$ cat config.mk
export PLATFORM = ihp-sg13g2
export DESIGN_NAME = sregister_decoder_flat
export DESIGN_NICKNAME = d
export VERILOG_FILES = /design/src/rtl/sregister_decoder_pkg.sv /design/src/rtl/sregister_decoder_if.sv /design/src/rtl/sregister_decoder_onehot_dec.sv /design/src/rtl/sregister_decoder.sv /design/src/flat_wrapper.sv
export SDC_FILE = /design/constraint.sdc
export NUM_CORES = 1
export LEC_CHECK = 0
export ABC_AREA = 1
export BUFFER_PORTS_ARGS = -buffer_cell sg13g2_buf_2
export CORE_AREA = 20 20 83 86
export CTS_BUF_LIST = sg13g2_buf_8 sg13g2_buf_16
export CTS_CLUSTER_SIZE = 6
export DETAILED_ROUTE_END_ITERATION = 6
export DIE_AREA = 0 0 103 106
export PLACE_DENSITY = 0.39
export SYNTH_ARGS = -nofsm -noshare
export SYNTH_HDL_FRONTEND = slang
export SYNTH_SLANG_ARGS = --single-unit
$ cat constraint.sdc
create_clock -name clk -period 0.8 [get_ports clk]
set_input_delay 0.16 -clock clk [delete_from_list [all_inputs] [get_ports clk]]
set_output_delay 0.16 -clock clk [all_outputs]
set_load 0.01 [all_outputs]
$ cat src/rtl/sregister_decoder_pkg.sv
// Shared types and sizing for the special-register write-select decoder.
package sreg_pkg;

  localparam int unsigned NUM_SREG = 8;
  localparam int unsigned SEL_W    = 4;

  typedef logic [SEL_W-1:0]    sreg_sel_t;
  typedef logic [NUM_SREG-1:0] sreg_onehot_t;

endpackage : sreg_pkg

$ cat src/rtl/sregister_decoder_if.sv
// Request/strobe bundle between the datapath control and the special-register decoder.
interface sregister_decoder_if;
  import sreg_pkg::*;

  logic         wr_en;
  sreg_sel_t    sel;
  sreg_onehot_t sreg_wr_ctrl_signals;
  logic         sel_invalid;

  // Requester side: drives the index and write request, observes strobes.
  modport master (
    output wr_en,
    output sel,
    input  sreg_wr_ctrl_signals,
    input  sel_invalid
  );

  // Decoder side: consumes the request, produces registered strobes.
  modport slave (
    input  wr_en,
    input  sel,
    output sreg_wr_ctrl_signals,
    output sel_invalid
  );

endinterface : sregister_decoder_if

$ cat src/rtl/sregister_decoder_onehot_dec.sv
// Combinational index-to-one-hot decoder with out-of-range detection.
module sreg_onehot_dec
  import sreg_pkg::*;
(
  input  sreg_sel_t    sel_i,
  output sreg_onehot_t onehot_o,
  output logic         invalid_o
);

  // Compare against the full index width so out-of-range values never alias
  // onto a low register number.
  always_comb begin
    onehot_o = '0;
    for (int unsigned i = 0; i < NUM_SREG; i++) begin
      onehot_o[i] = (sel_i == sreg_sel_t'(i));
    end
    invalid_o = (sel_i >= sreg_sel_t'(NUM_SREG));
  end

endmodule : sreg_onehot_dec

$ cat src/rtl/sregister_decoder.sv
// Registered special-register write-strobe generator: one-hot decode, wr_en gating,
// single output register stage with synchronous active-low reset.
module sregister_decoder
  import sreg_pkg::*;
(
  input  logic                clk,
  input  logic                rst_n,
  sregister_decoder_if.slave  bus
);

  sreg_onehot_t dec_onehot;
  logic         dec_invalid;

  sreg_onehot_t strobe_d, strobe_q;
  logic         invalid_d, invalid_q;

  sreg_onehot_dec u_dec (
    .sel_i     (bus.sel),
    .onehot_o  (dec_onehot),
    .invalid_o (dec_invalid)
  );

  // Gate by wr_en; the idle branch uses constants so an unknown sel cannot leak through.
  always_comb begin
    strobe_d  = '0;
    invalid_d = 1'b0;
    if (bus.wr_en == 1'b1) begin
      strobe_d  = dec_onehot;
      invalid_d = dec_invalid;
    end
  end

  // Output register; reset wins over any pending request.
  always_ff @(posedge clk) begin
    if (!rst_n) begin
      strobe_q  <= '0;
      invalid_q <= 1'b0;
    end else begin
      strobe_q  <= strobe_d;
      invalid_q <= invalid_d;
    end
  end

  assign bus.sreg_wr_ctrl_signals = strobe_q;
  assign bus.sel_invalid          = invalid_q;

endmodule : sregister_decoder

$ cat src/flat_wrapper.sv
// flat-port wrapper written by rule: the top's interface ports become plain ports
module sregister_decoder_flat import sreg_pkg::*;
  (clk, rst_n, bus_wr_en, bus_sel, bus_sreg_wr_ctrl_signals, bus_sel_invalid);
  sregister_decoder_if bus_i ();
  input  logic clk;
  input  logic rst_n;
  input wire logic [$bits(bus_i.wr_en)-1:0] bus_wr_en;
  input wire logic [$bits(bus_i.sel)-1:0] bus_sel;
  output wire logic [$bits(bus_i.sreg_wr_ctrl_signals)-1:0] bus_sreg_wr_ctrl_signals;
  output wire logic [$bits(bus_i.sel_invalid)-1:0] bus_sel_invalid;
  assign bus_i.wr_en = bus_wr_en;
  assign bus_i.sel = bus_sel;
  assign bus_sreg_wr_ctrl_signals = bus_i.sreg_wr_ctrl_signals;
  assign bus_sel_invalid = bus_i.sel_invalid;
  sregister_decoder u_core (.clk(clk), .rst_n(rst_n), .bus(bus_i));
endmodule
# Word level (Yosys, flattened, before mapping)
# Cells that the tools add are included.
[classes]
n_lt_le_gt_ge = 1
n_eq_ne = 7
n_reduce_logical = 2
[op_table]
columns = ["cell", "n"]
rows = [
  ["== test 4 x 3 -> 1 bit (second input constant)", 4],
  ["== test 4 x 2 -> 1 bit (second input constant)", 2],
  ["== test 4 x 1 -> 1 bit (second input constant)", 1],
  [">= comparator 4 bit (second input constant)", 1],
  ["zero test 4 bit", 1],
  ["AND reduction 2 bit", 1],
]
[totals]
out_inout_bits = 9
regBits = 9

# Longest topological paths before layout
# Gate-level depths: netlist (run 1).
[logic_depth]
ltp_word = 1
depth_mapped = 3
mapped_depth_nobuf = 3

# Cells and area by module
# From an unflattened synthesis (run 1), not the netlist that was laid out.
[unflattened]
hier_cells = 39
area_unflattened_um2 = 704.0
[modules_own_cells]
columns = ["mod", "cells_per_inst", "n_inst", "area_per_inst_um2", "seq_area_each_um2"]
rows = [
  ["sregister_decoder", 20, 1, 540.7, 440.9],
  ["sreg_onehot_dec", 19, 1, 163.3, 0.0],
]

# Worst setup path after synthesis (run 1)
# No wires, ideal clock.
[synth_timing]
kind = "input port to flip-flop"
from = "input port bus_sel[2]"
to = "register u_core.strobe_q[1], in the netlist u_core.bus.sreg_wr_ctrl_signals[1]"
setup_slack_ns = 0.322
arrival_time_ns = 0.349
setup_ns = 0.129
required_time_ns = 0.671
path_buffers = 0
path_stages = 3
cell_sequence = "nor2_1 -> inv_2 -> nor3_1"
[synth_via]
elab_chain_cells = 1
[synth_lines]
columns = ["element", "line", "rtl"]
rows = [
  ["start: declaration", "flat_wrapper.sv:8", "input wire logic [$bits(bus_i.sel)-1:0] bus_sel;"],
  ["== test 4 x 1 -> 1 bit", "sregister_decoder_onehot_dec.sv:15", "onehot_o[i] = (sel_i == sreg_sel_t'(i));"],
  ["end signal: assignment", "sregister_decoder.sv:39", "strobe_q <= strobe_d;"],
  ["end: declaration", "sregister_decoder.sv:14", "sreg_onehot_t strobe_d, strobe_q;"],
]
# Every way passes these cells.
# A chain may end at the register's enable or synchronous reset.

# Worst setup path after layout (run 1)
[layout_timing]
from = "register u_core.strobe_q[1], in the netlist u_core.bus.sreg_wr_ctrl_signals[1]"
to = "output port bus_sreg_wr_ctrl_signals[1]"
[layout_lines]
columns = ["element", "line", "rtl"]
rows = [
  ["end: declaration", "flat_wrapper.sv:9", "output wire logic [$bits(bus_i.sreg_wr_ctrl_signals)-1:0] bus_sreg_wr_ctrl_signals;"],
]
# No word-level cell between the ends.

==> impl.org, run 1 <==
** Worst setup path
- Data on the critical path arrives at its endpoint at 0.37 ns.
- On the worst path, the slowest cell contributes a delay of 0.17 ns.
- Worst setup path class :: reg2out
- Cell chain of the critical path :: buf_2
- Along the worst path, the maximum fanout reaches 1.
- The number of buffers and inverters on the critical path is 1.
- The slowest stage of the critical path belongs to the cell sg13g2_dfrbpq_1.
- The worst setup path is captured at a primary output.
- At the worst endpoint, the required time is 0.64 ns.
- The worst setup path is launched from a register.
- Kind of cell with the highest combined delay on the critical path :: flip-flops

** Cells and area
- Share of layout cells above drive strength 1 :: 35.0%
- Relative area change from synthesis to final layout :: 44.7%
- Antenna Cells :: 0
- Top library cells by usage in the layout, fill and taps aside :: sg13g2_buf_2 (15), sg13g2_dfrbpq_1 (9), sg13g2_tiehi (9), sg13g2_nor3_1 (7), sg13g2_inv_1 (5)
- The net count of the finished layout is 68.
- Post-route insts no fill :: 60
- Commonest non-fill, non-tap cell in the layout :: sg13g2_buf_2

** STA
- Measured against its own limit, the worst slew margin works out to 95.3%.
- Worst Slack Setup Final :: 0.267 ns
- The count of endpoints failing hold in the final timing report came to 0.
- Timing-limited maximum frequency :: 1.88 GHz
- Minimum clock period after layout :: 0.533 ns
- The worst path uses 66.6% of the clock period.
- Setup violations remaining at the end of the flow were counted as 0.
- The number of max-fanout violations in the final report came to 0.
- Summed over all failing endpoints, the final setup total negative slack is 0 ns.
- Setup repair after global routing left no endpoint under its margin.
- Slew of the pin with the lowest slew margin :: 0.118 ns
- Final hold analysis gives a worst-case slack of 0.218 ns.
- The final count of pins violating max slew came to 0.

** Drt
- Post-route DRC violation count :: 0
- Using the TritonRoute via totals, the vias-per-cell ratio works out to 4.40.
- Number of nets with antenna violations after routing :: 0
- The final layout contains routed wiring with a total length of 1.19 mm.
- The routed layout has 264 vias.
- After detailed routing, the average wire length per cell comes to 19.8 um.
- Router iterations before antenna repair :: 2
- Initial drt markers :: 15

** Power and ir drop
- The worst-case IR drop observed on VDD is 1.03 mV.
- In this run the power density over the cells is 1180 nW/um^2.
- Total power for the finished layout comes to 1.06 mW.
- Leakage dissipation :: 182 nW

** Place
- At the end of routability-driven placement, the weighted congestion stood at 0.516.
- IO Port Bufs :: 15
- Prior to clock tree synthesis, the placed netlist has a worst setup slack of 0.169 ns.
- Detailed placement ended at an HPWL of 999 um.
- Counting tap cells, the placed design contains a total of 56 instances.

** Logic synthesis
- Cell count after synthesis :: 32
- Post-synthesis cell type count :: 8
- Seq cells post-synth :: 9
- Each instance of the synthesized netlist takes up on average 19.4 um^2.
- Area leader, netlist :: sg13g2_dfrbpq_1
- Syn. warnings :: 1
- By area the synthesized netlist is led by sg13g2_dfrbpq_1 (71%), sg13g2_nor3_1 (10%), sg13g2_nand2_1 (4.7%), sg13g2_nor2_1 (4.7%), sg13g2_inv_1 (3.5%).
- Combined area of all synthesized cells :: 621 um^2
- Post-synth top area share :: 71.1%
- Post-synthesis sequential area ratio :: 71.1%

** Clock network
- Root buffer selected by CTS :: sg13g2_buf_8
- In this run the deepest clock path goes through 2 buffers.
- TritonCTS built the clock tree.
- In this run, post-CTS hold repair placed 0 buffers.
- Clock tree synthesis inserted a total of 3 buffers.
- Number of clock sinks :: 9
- Setup Buffers After CTS :: 0
- Clock slew at the register clock pins of the worst setup and hold paths :: 0.02 ns
- Maximum level of the CTS H-tree :: 1
- Gates resized during post-CTS repair numbered 0.

** Global route
- The initial antenna violation count is 0.
- The via count of the first global-routing pass was 302.
- Global routing used 1.82% of the available tracks across all layers.
- GRT Residual Overflow :: 0
- Global-route wire length before repair :: 1.97 mm
- Largest net degree at the start of global routing :: 9

** Die
- The floorplan has 16 rows.
- Pin placement for this block handled 16 I/O pins.
- Height of the chip :: 106 um
- Chip width :: 103 um
- The die covers 10900 um^2.
- Initial core utilization :: 16.4%
- After floorplanning, the core was sized to cover 3770 um^2.
- # Taps :: 0

** Hold path
- Counting instances, the worst hold path has a depth of 3.
- Destination of the worst hold path :: u_core.bus.sel_invalid
- The worst hold path begins at bus_sel[3].
- Class of the tightest hold or removal check :: in2reg

** Run status
- Run status :: finished, final reports clean

** Flow run
- Across the run, the number of max-cap violations was 0.
## worst max-delay path by stage
stage	startpoint	endpoint	slack [ns]	depth (start not counted)
floorplan	bus_sel[2]	u_core.bus.sreg_wr_ctrl_signals[1]	0.32	3
global placement	bus_sel[2]	u_core.bus.sreg_wr_ctrl_signals[2]	0.18	4
detailed placement	bus_sel[2]	u_core.bus.sreg_wr_ctrl_signals[1]	0.17	4
CTS	u_core.bus.sreg_wr_ctrl_signals[0]	bus_sreg_wr_ctrl_signals[0]	0.25	1
global route	u_core.bus.sreg_wr_ctrl_signals[3]	bus_sreg_wr_ctrl_signals[3]	0.23	1
finish	u_core.bus.sreg_wr_ctrl_signals[1]	bus_sreg_wr_ctrl_signals[1]	0.27	1
## cell usage after synthesis, drive strengths merged
| cell | n |
|---|---|
| dfrbpq | 9 |
| nor3 | 7 |
| nand2 | 6 |
| inv | 5 |
| nor2 | 4 |
| tiehi | 1 |
## sequential cells by signal, summed over array words and instances, names as in the netlist
| register | flops |
|---|---|
| u_core.bus.sreg_wr_ctrl_signals | 8 |
| u_core.bus.sel_invalid | 1 |
## final cells by class
| type | count | area, um^2 |
|---|---|---|
| Clock buffer | 3 | 70.8 |
| Sequential cell | 9 | 441 |
| Tie cell | 9 | 65.3 |
| Fill cell | 275 | 2880 |
| Inverter | 5 | 29.0 |
| Clock inverter | 1 | 5.44 |
| Timing Repair Buffer | 16 | 143 |
| Multi-Input combinational cell | 17 | 143 |
## logic make-up after synthesis
kind of cell | count (synthesis) | synth area share [%]
other cells | 1 | 1.17
simple gates | 17 | 23.1
flops | 9 | 71.1
buf+inv | 5 | 4.68
## per-stage QoR
step	instance area [um^2]	utilization (%)
after floorplan	679	-
after global placement	822	21.8
after detailed placement	822	21.8
after CTS	898	23.8
after global routing	898	23.8
final	898	23.8
## power breakdown
part           switching, mW  total, mW  internal [mW]
clock                  0.119      0.398          0.279
sequential          0.000783      0.618          0.617
combinational         0.0260     0.0420         0.0159
total                  0.146       1.06          0.912
## layer usage
layer   track usage [%]  vias to the layer above  wire length (um)
Metal1                -                      154                 -
Metal2             3.82                      110               508
Metal3             3.49                        0               682
Metal4                0                        0                 0
Metal5                0                        -                 0
(Power assumes the default switching activity.)
==> run 2, diff against run 1 <==
--- a/config.mk
+++ b/config.mk
@@ -5,7 +5,7 @@
 export SDC_FILE = /design/constraint.sdc
 export NUM_CORES = 1
 export LEC_CHECK = 0
-export ABC_AREA = 1
+export ABC_AREA = 0
 export BUFFER_PORTS_ARGS = -buffer_cell sg13g2_buf_2
 export CORE_AREA = 20 20 83 86
 export CTS_BUF_LIST = sg13g2_buf_8 sg13g2_buf_16
==> run 2 against run 1 <==
Against the previous run:
- die area unchanged
- area after synthesis decreased by 0.58%
- utilization shrank 0.43 points
- fmax is 6.9% lower
- clock power fell by 2%
- non-clock buffer count unchanged
- sequential cell count stayed put
- cell area fell by 1.8%
- largest power group unchanged
==> impl.org, run 2 <==
** Worst setup path
- Peak fanout along the critical path :: 8 (+7)
- The signal on the critical path passes through buf_2 -> nand3b_1 -> buf_2 -> nor3_1.
- Slowest cell on crit path :: sg13g2_buf_2
- Kind of cell with the highest combined delay on the critical path :: simple AND/OR/NAND/NOR gates
- Cell occurring most often along the worst timing path :: sg13g2_buf_2
- Required @ worst endpoint :: 0.79 ns (+0.15 ns)
- The largest stage delay on the critical path is 0.13 ns (-0.04 ns).
- The setup path with the least slack is of type in2reg.
- Critical path launch point type :: input pin
- The critical path arrival was 0.56 ns (+0.19 ns).
- Total buffers and inverters traversed by the critical path :: 2 (+1)
- The worst setup path is captured at a register.

** Drt
- The number of violations reported at the end of detailed-routing iteration 0 was 8 (-7).
- Post-route DRC violation count :: 0 (unchanged)
- The routed length per placed instance was 20.9 um (+5.2%).
- Number of nets with antenna violations after routing :: 0 (unchanged)
- The wire length on Metal2 is 496 um (-2.4%).
- The total wire length is 1.09 mm (-8.8%).
- Router iterations before antenna repair :: 3 (+1)
- Metal3 Routed Length :: 588 um (-14%)
- The via count is 234 (-11%).
- The Metal4 layer wire length in the routed design was 0 um (unchanged).
- Avg Vias per Cell :: 4.50 (+2.3%)

** Clock network
- The CTS H-tree depth came to 1 (unchanged).
- Setup Buffers After CTS :: 0 (unchanged)
- The total clock sinks is 9 (unchanged).
- Cts repair resizes :: 0 (unchanged)
- The register clock-pin slew on the reported worst setup and hold paths is 0.02 ns (about the same).
- The clock tree buffer depth came to 2 (unchanged).
- CTS placed an instance of sg13g2_buf_8 at the clock tree root.
- TritonCTS built the clock tree.
- The number of buffers inserted for hold repair after clock tree synthesis came to 0 (unchanged).
- The number of buffers created by CTS was 3 (unchanged).

** STA
- The worst path setup slack after routing is 0.228 ns (-0.0393 ns).
- The part of the cycle the worst path needs came to 71.5% (+4.9 points).
- Pins over their fanout limit :: 0 (unchanged)
- The final total negative setup slack came to 0 ns (unchanged).
- Minimum clock period after layout :: 0.572 ns (+0.0393 ns)
- Slew margin rel. :: 96.2% (+0.88 points)
- The total of endpoints with negative setup slack in the final report came to 0 (unchanged).
- Setup repair after global routing left no endpoint under its margin.
- The timing-limited maximum frequency was 1.75 GHz (-6.9%).
- Hold Vio Cnt, Final :: 0 (unchanged)
- Final-report max-slew violation count :: 0 (unchanged)
- Slew of the pin with the lowest slew margin :: 0.0957 ns (-0.0221 ns)

** Die
- Floorplan die area :: 10900 um^2 (unchanged)
- Initial core utilization :: 16.3% (-0.096 points)
- The number of placement rows is 16 (unchanged).
- The horizontal die dimension was 103 um (unchanged).
- The total core area was 3770 um^2 (unchanged).
- The number of tap cells added at floorplan was 0 (unchanged).
- Height of the chip :: 106 um (unchanged)
- The number of ports placed on the die boundary was 16 (unchanged).

** Cells and area
- Fillcell total :: 276 (+0.36%)
- The number of inserted diodes is 0 (unchanged).
- Share of layout cells above drive strength 1 :: 40.4% (+5.4 points)
- Relative area change from synthesis to final layout :: 42.9%
- Commonest non-fill, non-tap cell in the layout :: sg13g2_buf_2
- The number of flip-flops in the largest register is 8 (unchanged).
- In the layout the commonest cells are sg13g2_buf_2 (16), sg13g2_dfrbpq_1 (9), sg13g2_tiehi (9), sg13g2_nor3_1 (6), sg13g2_buf_8 (3).
- The final-stage net count was 60 (-12%).

** Logic synthesis
- Area leader, netlist :: sg13g2_dfrbpq_1
- By instance count, the leading cell after synthesis is sg13g2_dfrbpq_1.
- Combined area of all synthesized cells :: 617 um^2 (-0.58%)
- The register bit count reported by yosys was 9 (unchanged).
- Post-synthesis cell type count :: 10 (+2)
- Cell count after synthesis :: 25 (-22%)
- By area the synthesized netlist is led by sg13g2_dfrbpq_1 (71%), sg13g2_nor3_1 (8.8%), sg13g2_nor4_2 (7.1%), sg13g2_nand2b_1 (2.9%), sg13g2_buf_4 (2.4%).
- The yosys synthesis warning count was 1 (unchanged).
- The mean instance size in the synthesized netlist was 24.7 um^2 (+27%).
- The share of the synthesized area in the top cell type was 71.5% (+0.42 points).
- Commonest register cell after synthesis :: sg13g2_dfrbpq_1
- Post-synthesis sequential area ratio :: 71.5% (+0.42 points)
- Sorting the synthesized cells by how often they occur yields sg13g2_dfrbpq_1 (9), sg13g2_nor3_1 (6), sg13g2_nand2b_1 (2), sg13g2_nor4_2 (2).

** Global route
- Initial antenna violation count :: 0 (unchanged)
- GRT Residual Overflow :: 0 (unchanged)
- Via count of the first global-routing pass :: 251 (-17%)
- The wire length of the first global-routing pass came to 1.56 mm (-21%).
- The total global-route track usage was 1.49% (-0.33 points).
- The maximum number of pins on one net before global-route repair was 9 (unchanged).

** Flow run
- The max-capacitance violation count is 0 (unchanged).

** Place
- The number of I/O port buffers was 15 (unchanged).
- The post-place setup slack came to 0.0800 ns (-0.0892 ns).
- Final weighted congestion of routability-driven global placement :: 0.504 (-2.4%)

** Run status
- Run status :: finished, final reports clean

** Hold path
- Class of the tightest hold or removal check :: in2reg

** Power and ir drop
- The total leakage power came to 182 nW (about the same).
- The power per cell area is 1190 nW/um^2 (+0.75%).
- The maximum vdd ir drop came to 1.28 mV (+25%).
## run 2: cell count changes after synthesis, sizes merged
cell and change:
nor3 -1, nor4 +2, nor2 -4, inv -4, and3 +1, nand2b +2, buf +1, nand2 -5
nand3b +1
## run 2: metal layers
layer / GRT usage [%] / vias to the layer above / share of wire, %
Metal5: 0 / - / 0
Metal1: - / 139 / -
Metal4: 0 / 0 / 0
Metal3: 2.93 / 0 / 54
Metal2: 3.03 / 95 / 46
## run 2: path summary, 6_finish.rpt
kind  depth (start not counted)  slack (ns)                            endpoint        from
max                           4        0.23  u_core.bus.sreg_wr_ctrl_signals[7]  bus_sel[3]
min                           2        0.20              u_core.bus.sel_invalid  bus_sel[3]
## run 2: cell families after synthesis
logic type             after synthesis  synth area share [%]
buffers and inverters                2                  3.24
other                                1                  1.18
DFF                                  9                  71.5
and+or+nand+nor                     13                  24.1
## run 2: layout make-up
| cell class | count | area (um^2) | area share (%) |
|---|---|---|---|
| Clock inverter | 1 | 5.44 | 0.617 |
| Inverter | 1 | 5.44 | 0.617 |
| Clock buffer | 3 | 70.8 | 8.02 |
| Tie cell | 9 | 65.3 | 7.41 |
| Sequential cell | 9 | 441 | 50.0 |
| Timing Repair Buffer | 16 | 145 | 16.5 |
| Multi-Input combinational cell | 13 | 149 | 16.9 |
## run 2: power by group
group          total, mW  switching, mW  internal, mW
registers          0.618       0.000723         0.617
clock network      0.390          0.111         0.279
logic             0.0389         0.0226        0.0163
## run 2: per-stage QoR
step           utilization [%]  cells  hold slack (ns)  instance area [um^2]  power, mW
3_3_place_gp              21.3     48            0.326                   806      0.661
4_1_cts                   23.4     52            0.196                   882       1.06
5_1_grt                   23.4     52            0.199                   882       1.08
6_report                  23.4     52            0.198                   882       1.05
2_1_floorplan                -     33            0.217                   675      0.640
3_5_place_dp              21.3     48            0.326                   806      0.662
